===== src/rtl/ratio_clk_ctrl.sv =====
// Sequencer for a ratio-driven clock divider: every ratio change lands on a divided-clock rise.
// Define RATIO_CTRL_TIMEOUT_EN to force a stalled change after TIMEOUT_CYC cycles without a rise.
module ratio_clk_ctrl #(
  parameter int RATIO_GRADE = 5,
  parameter int DWELL_W     = 8,
  parameter int TIMEOUT_CYC = 1024
) (
  input  logic                   clk_i,
  input  logic                   arst_i,
  input  logic                   start_i,
  input  logic                   stop_i,
  input  logic                   sweep_mode_i,
  input  logic [RATIO_GRADE-1:0] sweep_min_i,
  input  logic [RATIO_GRADE-1:0] sweep_max_i,
  input  logic [DWELL_W-1:0]     dwell_i,
  input  logic                   req_valid_i,
  input  logic [RATIO_GRADE-1:0] req_ratio_i,
  output logic                   req_ready_o,
  input  logic                   ratio_clk_i,
  output logic                   en_o,
  output logic [RATIO_GRADE-1:0] ratio_o,
  output logic                   busy_o,
  output logic                   step_done_o,
  output logic                   sweep_wrap_o,
  output logic                   timeout_o
);

  typedef enum logic [1:0] {S_IDLE, S_RUN, S_CHANGE} state_t;

  state_t                 state;
  logic                   mode_q;
  logic [RATIO_GRADE-1:0] min_q;
  logic [RATIO_GRADE-1:0] max_q;
  logic [RATIO_GRADE-1:0] pending;
  logic [DWELL_W-1:0]     dwell_q;
  logic [DWELL_W-1:0]     dwell_cnt;
  logic                   clk_q;
  logic                   rise;
  logic                   tmo_hit;
  logic                   at_max;

  // Handshake: a request transfers on a clk_i edge where req_valid_i && req_ready_o.
  // Ready is offered only in RUN while in manual mode.
  assign req_ready_o = (state == S_RUN) && !mode_q;
  assign busy_o      = (state != S_IDLE);
  assign rise        = ratio_clk_i & ~clk_q;
  assign at_max      = (ratio_o >= max_q);

  always_ff @(posedge clk_i or posedge arst_i) begin
    if (arst_i) begin
      state        <= S_IDLE;
      mode_q       <= 1'b0;
      min_q        <= '0;
      max_q        <= '0;
      pending      <= '0;
      dwell_q      <= '0;
      dwell_cnt    <= '0;
      clk_q        <= 1'b0;
      en_o         <= 1'b0;
      ratio_o      <= '0;
      step_done_o  <= 1'b0;
      sweep_wrap_o <= 1'b0;
    end else begin
      step_done_o  <= 1'b0;
      sweep_wrap_o <= 1'b0;
      // Held low while disabled so the first high level after enable counts as a rise.
      clk_q        <= en_o & ratio_clk_i;
      case (state)
        S_IDLE: begin
          if (start_i) begin
            mode_q    <= sweep_mode_i;
            min_q     <= sweep_min_i;
            max_q     <= sweep_max_i;
            dwell_q   <= (dwell_i == '0) ? DWELL_W'(1) : dwell_i;
            dwell_cnt <= '0;
            en_o      <= 1'b1;
            if (sweep_mode_i) ratio_o <= sweep_min_i;
            state     <= S_RUN;
          end
        end
        S_RUN: begin
          if (stop_i) begin
            en_o  <= 1'b0;
            state <= S_IDLE;
          end else if (mode_q) begin
            if (tmo_hit || (rise && (dwell_cnt == dwell_q - 1'b1))) begin
              ratio_o      <= at_max ? min_q : ratio_o + 1'b1;
              sweep_wrap_o <= at_max;
              step_done_o  <= 1'b1;
              dwell_cnt    <= '0;
            end else if (rise) begin
              dwell_cnt <= dwell_cnt + 1'b1;
            end
          end else if (req_valid_i) begin
            pending <= req_ratio_i;
            state   <= S_CHANGE;
          end
        end
        S_CHANGE: begin
          if (stop_i) begin
            en_o  <= 1'b0;
            state <= S_IDLE;
          end else if (rise || tmo_hit) begin
            ratio_o     <= pending;
            step_done_o <= 1'b1;
            state       <= S_RUN;
          end
        end
        default: state <= S_IDLE;
      endcase
    end
  end

`ifdef RATIO_CTRL_TIMEOUT_EN
  localparam int TW = (TIMEOUT_CYC > 1) ? $clog2(TIMEOUT_CYC) : 1;
  localparam logic [TW-1:0] TMO_LAST = TW'(TIMEOUT_CYC - 1);

  logic [TW-1:0] tmo_cnt;
  logic          tmo_armed;

  // Armed while waiting on a pending manual change or between sweep rises.
  assign tmo_armed = (state == S_CHANGE) || ((state == S_RUN) && mode_q);
  assign tmo_hit   = tmo_armed && !rise && (tmo_cnt == TMO_LAST);

  always_ff @(posedge clk_i or posedge arst_i) begin
    if (arst_i) begin
      tmo_cnt   <= '0;
      timeout_o <= 1'b0;
    end else begin
      timeout_o <= tmo_hit && !stop_i;
      if (!tmo_armed || rise || tmo_hit) tmo_cnt <= '0;
      else                               tmo_cnt <= tmo_cnt + 1'b1;
    end
  end
`else
  assign tmo_hit   = 1'b0;
  // TIMEOUT_CYC is always positive, so this ties timeout_o to 0.
  assign timeout_o = (TIMEOUT_CYC < 0);
`endif

endmodule

===== config.mk =====
export PLATFORM = ihp-sg13g2
export DESIGN_NAME = ratio_clk_ctrl
export DESIGN_NICKNAME = d
export VERILOG_FILES = /design/src/rtl/ratio_clk_ctrl.sv
export SDC_FILE = /design/constraint.sdc
export NUM_CORES = 1
export LEC_CHECK = 0
export BUFFER_PORTS_ARGS = -buffer_cell sg13g2_buf_4
export CAP_MARGIN = 10
export CORE_MARGIN = 20
export CORE_UTILIZATION = 45
export CTS_CLUSTER_SIZE = 8
export DETAILED_ROUTE_END_ITERATION = 8
export GPL_TIMING_DRIVEN = 0
export PLACE_DENSITY = 0.66
export SYNTH_ARGS = -nofsm -noshare
export SYNTH_HDL_FRONTEND = slang
export SYNTH_SLANG_ARGS = --single-unit

===== constraint.sdc =====
create_clock -name clk_i -period 3.7 [get_ports clk_i]
set_input_delay 0.185 -clock clk_i [delete_from_list [all_inputs] [get_ports clk_i]]
set_output_delay 0.185 -clock clk_i [all_outputs]
set_load 0.05 [all_outputs]

; Yosys cells after proc, flatten, opt, wreduce, memory -nomap -nowiden
; Index checks and enable logic that the tools add are counted.
[classes]
n_addsub = 3
order_cmp = 1
eq_ne = 15
n_mux = 36
bitwise_logic = 5
reduce_logical = 16
[op_table]
columns = operator, n
row1 = 8-bit two-way mux, 6
row2 = 5-bit two-way mux, 8
row3 = 8-bit case mux with 2 select lines, 1
row4 = 5-bit case mux with 3 select lines, 1
row5 = 2-bit two-way mux, 6
row6 = 2-bit inequality test (second input constant), 6
row7 = 1-bit two-way mux, 11
row8 = 3-bit inequality test (second input constant), 3
row9 = 8-bit by 1-bit adder with 8-bit output (second input constant), 1
row10 = 8-bit == test, 1
row11 = 8-bit logical NOT, 1
row12 = 4-bit AND reduction, 2
row13 = 8-bit AND reduction, 1
row14 = 8-bit by 1-bit subtractor with 8-bit output (second input constant), 1
row15 = 2-bit case mux with 3 select lines, 1
row16 = 2-bit nonzero test, 3
row17 = 5-bit by 1-bit adder with 5-bit output (second input constant), 1
row18 = 5-bit >= comparator, 1
row19 = 5-bit AND reduction, 1
row20 = 2-bit by 1-bit inequality test with 1-bit output (second input constant), 2
row21 = 1-bit case mux with 2 select lines, 2
row22 = 3-bit by 2-bit inequality test with 1-bit output (second input constant), 1
row23 = 1-bit NOT, 3
row24 = 3-bit AND reduction, 1
row25 = other kinds (9), 11
[totals]
reg_bits = 43
input_bits = 30
out_inout_bits = 11
elab_cells = 88

; Longest topological paths before layout
; Gate-level depths: netlist of run 1.
[depth]
word_depth = 7
ltp_mapped = 8
depth_no_buf = 7

; Least setup slack after synthesis of run 1
; OpenSTA, ideal clock, no wires.
[synth_path]
path_type = register to register
from = register ratio_o[0]
to = register ratio_o[4]
setup_ns = 0.130
t_arrival_ns = 1.279
t_required_ns = 3.570
setup_slack_ns = 2.291
stages_incl_launch_ff = 9
path_buffers = 1
synth_period_minus_slack_ns = 1.409
path_cell_list = dfrbpq_1 > buf_2 > nand2b_1 > nor3_1 > nor4_1 > nor3_2 > mux2_1 > o21ai_1 > a22oi_1
[synth_via]
elab_chain_len = 6
elab_cells_between_ends = 7
classes_between = 1 x add/sub / 1 x order compare / 5 x mux
[synth_lines]
columns = element, line_no
row1 = from (decl), 21  ; output logic [RATIO_GRADE-1:0] ratio_o,
row2 = from (signal assigned), 77  ; if (sweep_mode_i) ratio_o <= sweep_min_i;
row3 = from (signal assigned), 87  ; ratio_o <= at_max ? min_q : ratio_o + 1'b1;
row4 = from (signal assigned), 104  ; ratio_o <= pending;
row5 = 5-bit by 1-bit adder with 5-bit output / 5-bit >= comparator (equally long branches), "87, 47"
row6 = 5-bit two-way mux (*), 87
row7 = 5-bit two-way mux (*), 86  ; if (tmo_hit || (rise && (dwell_cnt == dwell_q - 1'b1))) begin
row8 = 5-bit two-way mux (*), 85  ; end else if (mode_q) begin
row9 = 5-bit two-way mux (*), 82  ; if (stop_i) begin
row10 = 5-bit case mux with 3 select lines (*), 68  ; case (state)
; Every way passes the cells marked *; elsewhere a longest branch is shown, timed or not. The select of a mux whose other input is x is not followed.
; A chain may end at the register's enable or synchronous reset.

; Worst setup path after layout of run 1
[layout_path]
from = register state[0]
to = register max_q[0]
[layout_via]
elab_chain_len = 2
[layout_lines]
columns = element, line_no
row1 = from (decl), 30  ; state_t state;
row2 = from (signal assigned), 51  ; state <= S_IDLE;
row3 = from (signal assigned), 78  ; state <= S_RUN;
row4 = from (signal assigned), 84  ; state <= S_IDLE;
row5 = 2-bit logical NOT, 68
row6 = 2-bit AND reduction (no source line), -
row7 = to (signal assigned), 73  ; max_q <= sweep_max_i;
row8 = to (decl), 33  ; logic [RATIO_GRADE-1:0] max_q;
; No other way between the ends.

==> metrics, run 1 <==
Fin Setup TNS 0 ns; HPWL after DPL 6.837 mm; Slew Viols, Final 0; crit start category flip-flop; Slew @ Worst Pin 0.4218 ns; RSZ-0062 raised after global routing no; Post-Route WL 8.712 mm; Crit Path Class reg2reg; crit path capture type flip-flop; share of layout cells above drive strength 1 0.1939; Synth Register Bits 43; Finished Layout Cells 330; starting density of the core 0.4817; initial antenna violation count 0; final worst slack 2.076 ns; tapcell count 0; synthesized instance count 265; diode count 0; Vias/cell 6.239; placed instance count 316; die area 19810 µm²; Avg Synthesized Cell Area 17.23 µm²; total CTS buffers 9; area of the core 9480 µm²; CTS sink cnt 43; sequential-to-total area share from yosys stat 0.4613; Setup Skew 0.003284 ns; GP Congestion 0.5124; Placement Rows 25; status finished, final reports clean; min cycle time layout 1.624 ns; vias in the first global route 2178; slew margin rel. 0.8318; fmax 0.6157 GHz; GRT Residual Overflow 0; total power 1.840 mW; largest net degree at the start of global routing 9; slowest stage cell, crit path buf_1; Max clock buf depth 2; TritonCTS clock tree built; Final Util 0.5673; max-fanout violation count 0; Arrival @ worst endpoint 1.74 ns; Top FF cell, synth dfrbpq_1; initial detailed-routing violation count 132; Die Span X 140.7 µm; register area 2107 µm²; worst hold slack 0.1052 ns; P_leak 288.6 nW; part of the cycle the worst path needs 0.4389; IO buf count 39; Hold Buf Count CTS 0; DR pass1 iterations 4; CTS root buffer buf_4; global-route wire length before repair 13.97 mm; vias 2059; Yosys cell types 35; die height 140.7 µm; clk slew on worst S/H paths 0.04 ns; slowest stage delay, CP 0.29 ns; Netlist Area Pre-Place 4567 µm²; Clock Latency Late Sink 0.23 ns; Fill cells 520; IO Pins 41; drt wl/cell 26.40 µm; drt drc 0; Peak VDD IR 2115 µV; final net count 357; PD cells 342.1 nW/µm²; multi-input logic area 2290 µm²; Mapped Nets 295; H-tree depth 3; CP Buf/Inv Count 4; post-CTS sizing 0; worst hold path class in2reg; Area Growth Syn to Fin 17.76%; Routed Antenna Nets 0; Worst Path Required 3.82 ns; count of final hold-check violations 0; total track usage 0.06392; design area 5378 µm²; CP max FO 8; CP delay by family, top buffers and inverters; pre-CTS WS 2.061 ns; final count of negative-setup-slack endpoints 0; CP Cell Sequence buf_4, buf_1, nor2_1, nand2_1, buf_1, buf_1, mux2_1; Yosys warning total 1; most used cell, CP buf_1; post-CTS setup buffer count 0; max cap viols 0; DP Area 5220 µm²
[cell families after synthesis]
kind of cell,count (synthesis),synth area share
compound gates,47,0.1068
xor+xnor,23,0.07311
buf+inv,22,0.03576
flops,43,0.4613
mux,30,0.1196
other cells,1,0.001589
simple gates,99,0.2018
[layout make-up]
type,instances,area share
tie cells,1,0.001350
inverters,13,0.01316
clock buffers,9,0.02429
repair buffers,51,0.1215
multi-input cells,199,0.4258
clock inverters,5,0.005061
flip-flops and latches,43,0.3917
plain buffers,9,0.01721
[flip-flops by register name, summed over array words and instances (netlist names)]
register / count
ratio_o: 5
sweep_wrap_o: 1
dwell_cnt: 8
state: 2
min_q: 5
en_o: 1
mode_q: 1
pending: 5
dwell_q: 8
step_done_o: 1
clk_q: 1
max_q: 5
[synth_stat cells, types with 2 or more instances]
cell type  count  area [µm²]
nor3_1         7       63.50
dfrbpq_1      43        2107
a22oi_1        6       65.09
and4_1         2       29.03
or2_1          3       27.22
mux2_1        29       526.2
nand2_2        3       32.66
inv_1         13       70.76
nand2b_1       9       81.65
nand3b_1       4       50.80
nor2b_1        8       72.58
buf_1          3       21.77
a21o_1         2       25.40
nand3_1        6       54.43
nor4_1         5       54.43
buf_2          3       27.22
and2_1         5       45.36
nand2_1       14       101.6
o21ai_1       21       190.5
a221oi_1       7       101.6
a21oi_1       10       90.72
nand4_1        5       54.43
xnor2_1       16       232.2
xor2_1         7       101.6
buf_4          3       43.55
nor2_1        22       159.7
[worst paths after layout]
path                                 startpoint                     to  slack [ns]  cells after the start
max                        state[0]$_DFFE_PP0P_   max_q[0]$_DFFE_PP0P_        2.08                      7
min                                      stop_i  step_done_o$_DFF_PP0_        0.11                      2
max reg2reg                state[0]$_DFFE_PP0P_   max_q[0]$_DFFE_PP0P_        2.08                      7
min reg2reg                    en_o$_DFFE_PP0P_        clk_q$_DFF_PP0_        0.30                      1
max in group asynchronous                arst_i   state[1]$_DFFE_PP0P_        2.99                      4
min in group asynchronous                arst_i   max_q[2]$_DFFE_PP0P_        0.39                      3
[power by group]
group | internal (mW) | switching [mW] | total (mW)
clock | 0.0934 | 0.106 | 0.199
sequential | 0.855 | 0.117 | 0.971
combinational | 0.324 | 0.345 | 0.669
total | 1.27 | 0.567 | 1.84
[placed cells by master (no fill, tap or decap), drive strengths merged, types with 6 or more instances in the layout]
cell type  netlist  routed
nor2b            9       9
a21oi           11      11
nor2            22      22
xnor2           16      16
nand2b           9       9
nand2           17      17
nor4             6       6
dfrbpq          43      43
inv             13      18
nor3             8       8
o21ai           21      21
mux2            30      30
buf              9      69
a221oi           7       7
xor2             7       7
nand3            6       6
a22oi            6       6
[metal layers]
| metal | vias to the layer above | track usage | wire, µm |
|---|---|---|---|
| Metal1 | 1090 | - | - |
| Metal2 | 947 | 0.1619 | 4665 |
| Metal3 | 22 | 0.1012 | 3883 |
| Metal4 | 0 | 0 | 163 |
| Metal5 | - | 0 | 0 |
Note: power is estimated with default switching activity, not from simulation.
==> inputs of run 2 (changes only) <==
--- a/config.mk
+++ b/config.mk
@@ -12,7 +12,7 @@
 export CTS_CLUSTER_SIZE = 8
 export DETAILED_ROUTE_END_ITERATION = 8
 export GPL_TIMING_DRIVEN = 0
-export PLACE_DENSITY = 0.66
+export PLACE_DENSITY = 0.69
 export SYNTH_ARGS = -nofsm -noshare
 export SYNTH_HDL_FRONTEND = slang
 export SYNTH_SLANG_ARGS = --single-unit
==> constraint.sdc (replaced) <==
create_clock -name clk_i -period 1.45 [get_ports clk_i]
set_input_delay 0.0725 -clock clk_i [delete_from_list [all_inputs] [get_ports clk_i]]
set_output_delay 0.0725 -clock clk_i [all_outputs]
set_load 0.05 [all_outputs]
==> metrics, run 2 (synthesized netlist as in run 1, its figures left out) <==
Hold Path Origin sweep_max_i[1]; slew margin rel. 0.8728 (+0.04105); total CTS buffers 9 (unchanged); Area Growth Syn to Fin 22.61%; total track usage 0.06485 (+0.0009235); final net count 372 (+4.2%); Worst Hold End max_q[1]$_DFFE_PP0P_; FF-to-FF End dwell_cnt[1]$_DFFE_PP0P_; Post-Route WL 9.085 mm (+4.3%); Metal4 wire len 239 µm (+47%); slowest stage delay, CP 0.35 ns (+0.06 ns); NetSw 1.518 mW (+170%); count of final hold-check violations 0 (unchanged); RR Startpoint dwell_q[1]$_DFFE_PP0P_; slowest stage cell, crit path dlygate4sd3_1; die height 140.7 µm (unchanged); switching part of the total power 0.3111 (+0.002691); max-fanout violation count 0 (unchanged); global-route wire length before repair 14.16 mm (+1.4%); Vias/cell 6.145 (-1.5%); DP Area 5227 µm² (+0.14%); Sequential Power Share 0.510 (-0.018); part of the cycle the worst path needs 0.9662; fmax 0.7138 GHz; HPWL after DPL 7.016 mm (+2.6%); multi-input logic area 2339 µm² (+2.1%); crit start category input pin; starting density of the core 0.4817 (unchanged); register area 2114 µm² (+0.34%); total power 4.879 mW (+170%); min cycle time layout 1.401 ns; area of the core 9480 µm² (unchanged); Hold Crit Depth 2 (unchanged); Clock Latency Late Sink 0.23 ns (about the same); Routed Antenna Nets 0 (unchanged); GP Congestion 0.5131 (+0.14%); Clk pwr share 0.105 (-0.003); max cap viols 0 (unchanged); diode count 0 (unchanged); Combinational Power Share 0.384 (+0.020); Fill cells 523 (+0.58%); vias in the first global route 2156 (-1.0%); crit path capture type flip-flop; final worst slack 0.04901 ns (-2.027 ns); Slew Viols, Final 0 (unchanged); pre-CTS WS -0.1694 ns (-2.231 ns); GRT Residual Overflow 0 (unchanged); Placement Rows 25 (unchanged); tapcell count 0 (unchanged); drt drc 0 (unchanged); initial antenna violation count 0 (unchanged); CTS sink cnt 43 (unchanged); vias 2120 (+3.0%); Max clock buf depth 2 (unchanged); CP Cell Sequence dlygate4sd3_1, buf_4, nand2b_1, o21ai_1, and2_1, buf_2, and4_1, nand3_1, xor2_1, nor2_1; commonest non-fill, non-tap cell in the layout buf_4; drt wl/cell 26.33 µm (-0.25%); CTS root buffer buf_4; DR pass1 iterations 4 (unchanged); PD cells 871.4 nW/µm² (+150%); Slew @ Worst Pin 0.3189 ns (-0.1029 ns); Die Span X 140.7 µm (unchanged); IO buf count 39 (unchanged); clk slew on worst S/H paths 0.05 ns (about the same); die area 19810 µm² (unchanged); TritonCTS clock tree built; flop-to-flop setup slack 0.07 ns (-2.01 ns); Crit Path Class in2reg; Peak VDD IR 8241 µV (+290%); share of layout cells above drive strength 1 0.2493 (+0.05534); H-tree depth 3 (unchanged); IO Pins 41 (unchanged); Metal3 routed WL 3.979 mm (+2.5%); design area 5599 µm² (+4.1%); Arrival @ worst endpoint 1.51 ns (-0.23 ns); DRT Metal2 WL 4.867 mm (+4.3%); CP max FO 7 (-1); internal power 3.361 mW (+160%); Setup Skew 0.007347 ns (+0.004063 ns); worst hold path class in2reg; Largest regs dwell_cnt (8), dwell_q (8); initial detailed-routing violation count 86 (-35%); largest net degree at the start of global routing 9 (unchanged); most frequent cells in the layout buf_4, dfrbpq_1, mux2_1; final count of negative-setup-slack endpoints 0 (unchanged); RSZ-0062 raised after global routing yes; Worst Path Required 1.56 ns (-2.26 ns); R2R cell count 10 (+3); status finished, final reports clean; P_leak 275.4 nW (-4.6%); worst hold slack 0.02717 ns (-0.07803 ns)
## run 2: changes by cell type in the layout (fill, tap and decap cells not counted), sizes merged
cell / before / now
buf: 69 / 82
dlygate4sd3: 0 / 2
## run 2: layer usage
metal,up-vias,share of wire,GRT usage
Metal1,1123,-,-
Metal2,964,0.54,0.1638
Metal3,33,0.44,0.1030
Metal4,0,0.026,0
Metal5,-,0,0
## run 2: worst max path at each step
stage	depth (start not counted)	start	slack, ns	end
after global routing	10	ratio_o[0]$_DFFE_PP0P_	-0.01	ratio_o[1]$_DFFE_PP0P_
after floorplan	8	ratio_o[0]$_DFFE_PP0P_	0.04	ratio_o[4]$_DFFE_PP0P_
after global placement	6	dwell_q[1]$_DFFE_PP0P_	-0.05	dwell_cnt[2]$_DFFE_PP0P_
after CTS	10	ratio_o[0]$_DFFE_PP0P_	0.008	ratio_o[1]$_DFFE_PP0P_
final	10	ratio_clk_i	0.05	dwell_cnt[7]$_DFFE_PP0P_
after detailed placement	7	state[0]$_DFFE_PP0P_	-0.17	max_q[2]$_DFFE_PP0P_
## run 2: power by group through the flow
stage | registers (mW) | clock network [mW] | logic, mW
3_3_place_gp | 2.49 | 0 | 1.65
4_1_cts | 2.49 | 0.530 | 1.78
3_5_place_dp | 2.50 | 0 | 1.71
5_1_grt | 2.54 | 0.580 | 2.02
6_report | 2.49 | 0.514 | 1.87
2_1_floorplan | 2.53 | 0 | 1.17
## run 2: cell type report
class	count	share of cell area
Tie cell	1	0.001296
Inverter	13	0.01264
Clock buffer	9	0.02333
Sequential cell	43	0.3775
Timing Repair Buffer	66	0.1461
Buffer	9	0.01653
Clock inverter	5	0.004861
Multi-Input combinational cell	199	0.4177
## run 2: repair_timing
item                       in CTS  in global routing
gates resized for setup         8                 12
pin swaps                       2                  3
setup buffers                   5                  7
hold endpoints to repair        3                  0
hold buffers                    2                  0
setup endpoints to repair      33                 19
## run 2: worst max-delay path: cells and delay by family
family,cells,cell delay [ns]
XOR/XNOR,1,0.12
buffers and inverters,3,0.56
AND/OR/NAND/NOR,5,0.64
AO/OA/AOI/OAI,1,0.14
## run 2: through the flow
step,cells,utilization,setup TNS [ns]
final,345,0.5906,0
after global routing,345,0.5906,-0.01737
after CTS,338,0.5784,0
after detailed placement,317,0.5514,-3.107
after global placement,304,0.5414,-0.3942
after floorplan,265,-,0
==> inputs of run 3 (changes only) <==
--- a/config.mk
+++ b/config.mk
@@ -5,8 +5,10 @@
 export SDC_FILE = /design/constraint.sdc
 export NUM_CORES = 1
 export LEC_CHECK = 0
+export ABC_AREA = 1
 export BUFFER_PORTS_ARGS = -buffer_cell sg13g2_buf_4
 export CAP_MARGIN = 10
+export CORE_ASPECT_RATIO = 1.5
 export CORE_MARGIN = 20
 export CORE_UTILIZATION = 45
 export CTS_CLUSTER_SIZE = 8
==> metrics, run 3 <==
drt wl/cell 22.70 µm (-14%); part of the cycle the worst path needs 0.9431 (-0.02315); Setup Skew 0.004575 ns (-0.002772 ns); min cycle time layout 1.367 ns (-0.03357 ns); Largest regs dwell_cnt (8), dwell_q (8); PD cells 901.4 nW/µm² (+3.4%); vias in the first global route 1991 (-7.7%); slowest stage delay, CP 0.20 ns (-0.15 ns); diode count 0 (unchanged); drt drc 0 (unchanged); DR pass1 iterations 4 (unchanged); CP delay by family, top simple AND/OR/NAND/NOR gates; Avg Synthesized Cell Area 14.71 µm² (-15%); total track usage 0.06274 (-0.002106); initial detailed-routing violation count 132 (+53%); CTS root buffer buf_4; Top FF cell, synth dfrbpq_1; crit path capture type flip-flop; Arrival @ worst endpoint 1.48 ns (-0.03 ns); worst hold path class in2reg; Yosys cell types 27 (-23%); status finished, final reports clean; Fill cells 501 (-4.2%); worst hold slack 0.02045 ns (-0.006716 ns); vias 2134 (+0.66%); Slew @ Worst Pin 0.3344 ns (+0.01546 ns); Worst Path Required 1.56 ns (about the same); Routed Antenna Nets 0 (unchanged); Yosys warning total 1 (unchanged); IO buf count 39 (unchanged); Post-Route WL 8.423 mm (-7.3%); Vias/cell 5.752 (-6.4%); final net count 398 (+7.0%); area of the core 8981 µm² (-5.3%); largest cells by area after synthesis dfrbpq_1, nand2_1, nand3_1; CP Cell Sequence nor2_2, nand3_1, nor2_1, nand2b_1, o21ai_1, nand2_1, nand2_1, nand2_2, nand2_2, buf_2, nand3_1, nand2_1; die area 19080 µm² (-3.7%); Netlist Area Pre-Place 4282 µm² (-6.2%); Synth area leader dfrbpq_1; top cell type's share of synthesized area 0.4920 (+0.03069); global-route wire length before repair 13.00 mm (-8.2%); Crit Path Class reg2reg; fmax 0.7313 GHz (+2.5%); share of layout cells above drive strength 1 0.1968 (-0.05251); Slew Viols, Final 0 (unchanged); Placement Rows 30 (+20%); crit start category flip-flop; Area Growth Syn to Fin 23.09%; Synth Register Bits 43 (unchanged); synthesized instance count 291 (+9.8%); Peak VDD IR 9943 µV (+21%); slew margin rel. 0.8666 (-0.006166); Mapped Nets 321 (+8.8%); P_leak 260.2 nW (-5.5%); RSZ-0062 raised after global routing yes; initial antenna violation count 0 (unchanged); top-count cell post-synth nand2_1; IO Pins 41 (unchanged); largest net degree at the start of global routing 9 (unchanged); CP Buf/Inv Count 1 (-2); commonest non-fill, non-tap cell in the layout nand2_1; most used cell, CP nand2_1; TritonCTS clock tree built; tapcell count 0 (unchanged); total CTS buffers 9 (unchanged); Final Util 0.5869 (-0.003753); max-fanout violation count 0 (unchanged); Max clock buf depth 2 (unchanged); final count of negative-setup-slack endpoints 0 (unchanged); clk slew on worst S/H paths 0.04 ns (about the same); die height 159.5 µm (+13%); slowest stage cell, crit path dfrbpq_2; Die Span X 119.6 µm (-15%); HPWL after DPL 6.561 mm (-6.5%); sequential-to-total area share from yosys stat 0.4920 (+0.03069); GP Congestion 0.4983 (-2.9%); starting density of the core 0.4768 (-0.004955); GRT Residual Overflow 0 (unchanged); most frequent cells in the layout nand2_1, buf_4, inv_1; count of final hold-check violations 0 (unchanged); H-tree depth 3 (unchanged); CP max FO 5 (-2); Clock Latency Late Sink 0.23 ns (about the same); CTS sink cnt 43 (unchanged); max cap viols 0 (unchanged); commonest cells in the netlist nand2_1, dfrbpq_1, inv_1
run 3: cell types whose count changed in the layout (fill, tap and decap cells not counted), moves of 5 or more:
cell and delta:
nor2_2 +6, nand3_1 +17, xor2_1 -5, o21ai_1 -8, buf_2 -7, inv_1 +24
and2_1 -5, buf_1 +6, a221oi_1 -6, mux2_1 -18, nor2_1 +6, nand2_1 +49
run 3: area by class of cell:
type	count	area, µm²	area share
clock inverter	5	27.22	0.005164
tie	1	7.258	0.001377
inverter	38	212.3	0.04028
buffer	6	45.36	0.008606
sequential	43	2114	0.4010
clock buffer	9	130.6	0.02478
timing repair buffer	66	812.9	0.1542
multi-input combinational	203	1921	0.3645
run 3: metrics by stage:
step	area (µm²)	TNS (ns)	power [mW]	instances	setup WS [ns]
after CTS	5127	0	4.692	358	0.04585
after floorplan	4282	0	3.660	291	0.2163
after detailed placement	4921	-0.01275	4.167	340	-0.01275
after global routing	5271	-0.1737	5.049	371	-0.05622
final	5271	0	4.751	371	0.08258
after global placement	4848	-0.009548	4.109	330	-0.009548
run 3: path summary, 6_finish.rpt:
path,startpoint,endpoint,slack (ns),depth (start not counted)
setup / recovery,dwell_q[0]$_DFFE_PP0P_,ratio_o[0]$_DFFE_PP0P_,0.08,12
hold / removal,sweep_min_i[4],min_q[4]$_DFFE_PP0P_,0.02,3
setup reg to reg,dwell_q[0]$_DFFE_PP0P_,ratio_o[0]$_DFFE_PP0P_,0.08,12
hold reg to reg,en_o$_DFFE_PP0P_,clk_q$_DFF_PP0_,0.29,2
max in group asynchronous,arst_i,dwell_q[0]$_DFFE_PP0P_,0.81,4
min in group asynchronous,arst_i,max_q[2]$_DFFE_PP0P_,0.18,3
run 3: power by group:
group	internal, mW	switching, mW
registers	2.26	0.241
logic	0.730	1.01
clock network	0.238	0.273
total	3.22	1.53
run 3: cells by family (layout without fill, tap and decap cells):
family | count (synthesis) | count (layout) | share of synthesized area
AOI/OAI and AO/OA | 35 | 35 | 0.07960
xor gates and xnor gates | 14 | 14 | 0.04746
buffers and inverters | 44 | 124 | 0.06017
DFF | 43 | 43 | 0.4920
muxes | 10 | 10 | 0.04238
other | 1 | 1 | 0.001695
and+or+nand+nor | 144 | 144 | 0.2767
run 3: routing by layer:
metal	up-vias	global-route usage	wire length [µm]
Metal5	-	0	0
Metal4	0	0	359
Metal3	52	0.08073	3086
Metal2	951	0.1817	4977
Metal1	1131	-	-
run 3: repair_timing:
item / in CTS / in global routing
setup buffers: 2 / 10
pin swaps: 1 / 9
hold buffers: 2 / 3
setup endpoints to repair: 3 / 14
resized for setup: 0 / 8
hold endpoints to repair: 2 / 3
run 3: tightest hold or removal path: stages:
cell,delay [ns]
buf_4,0.06
nor2_1,0.06
a21oi_1,0.03
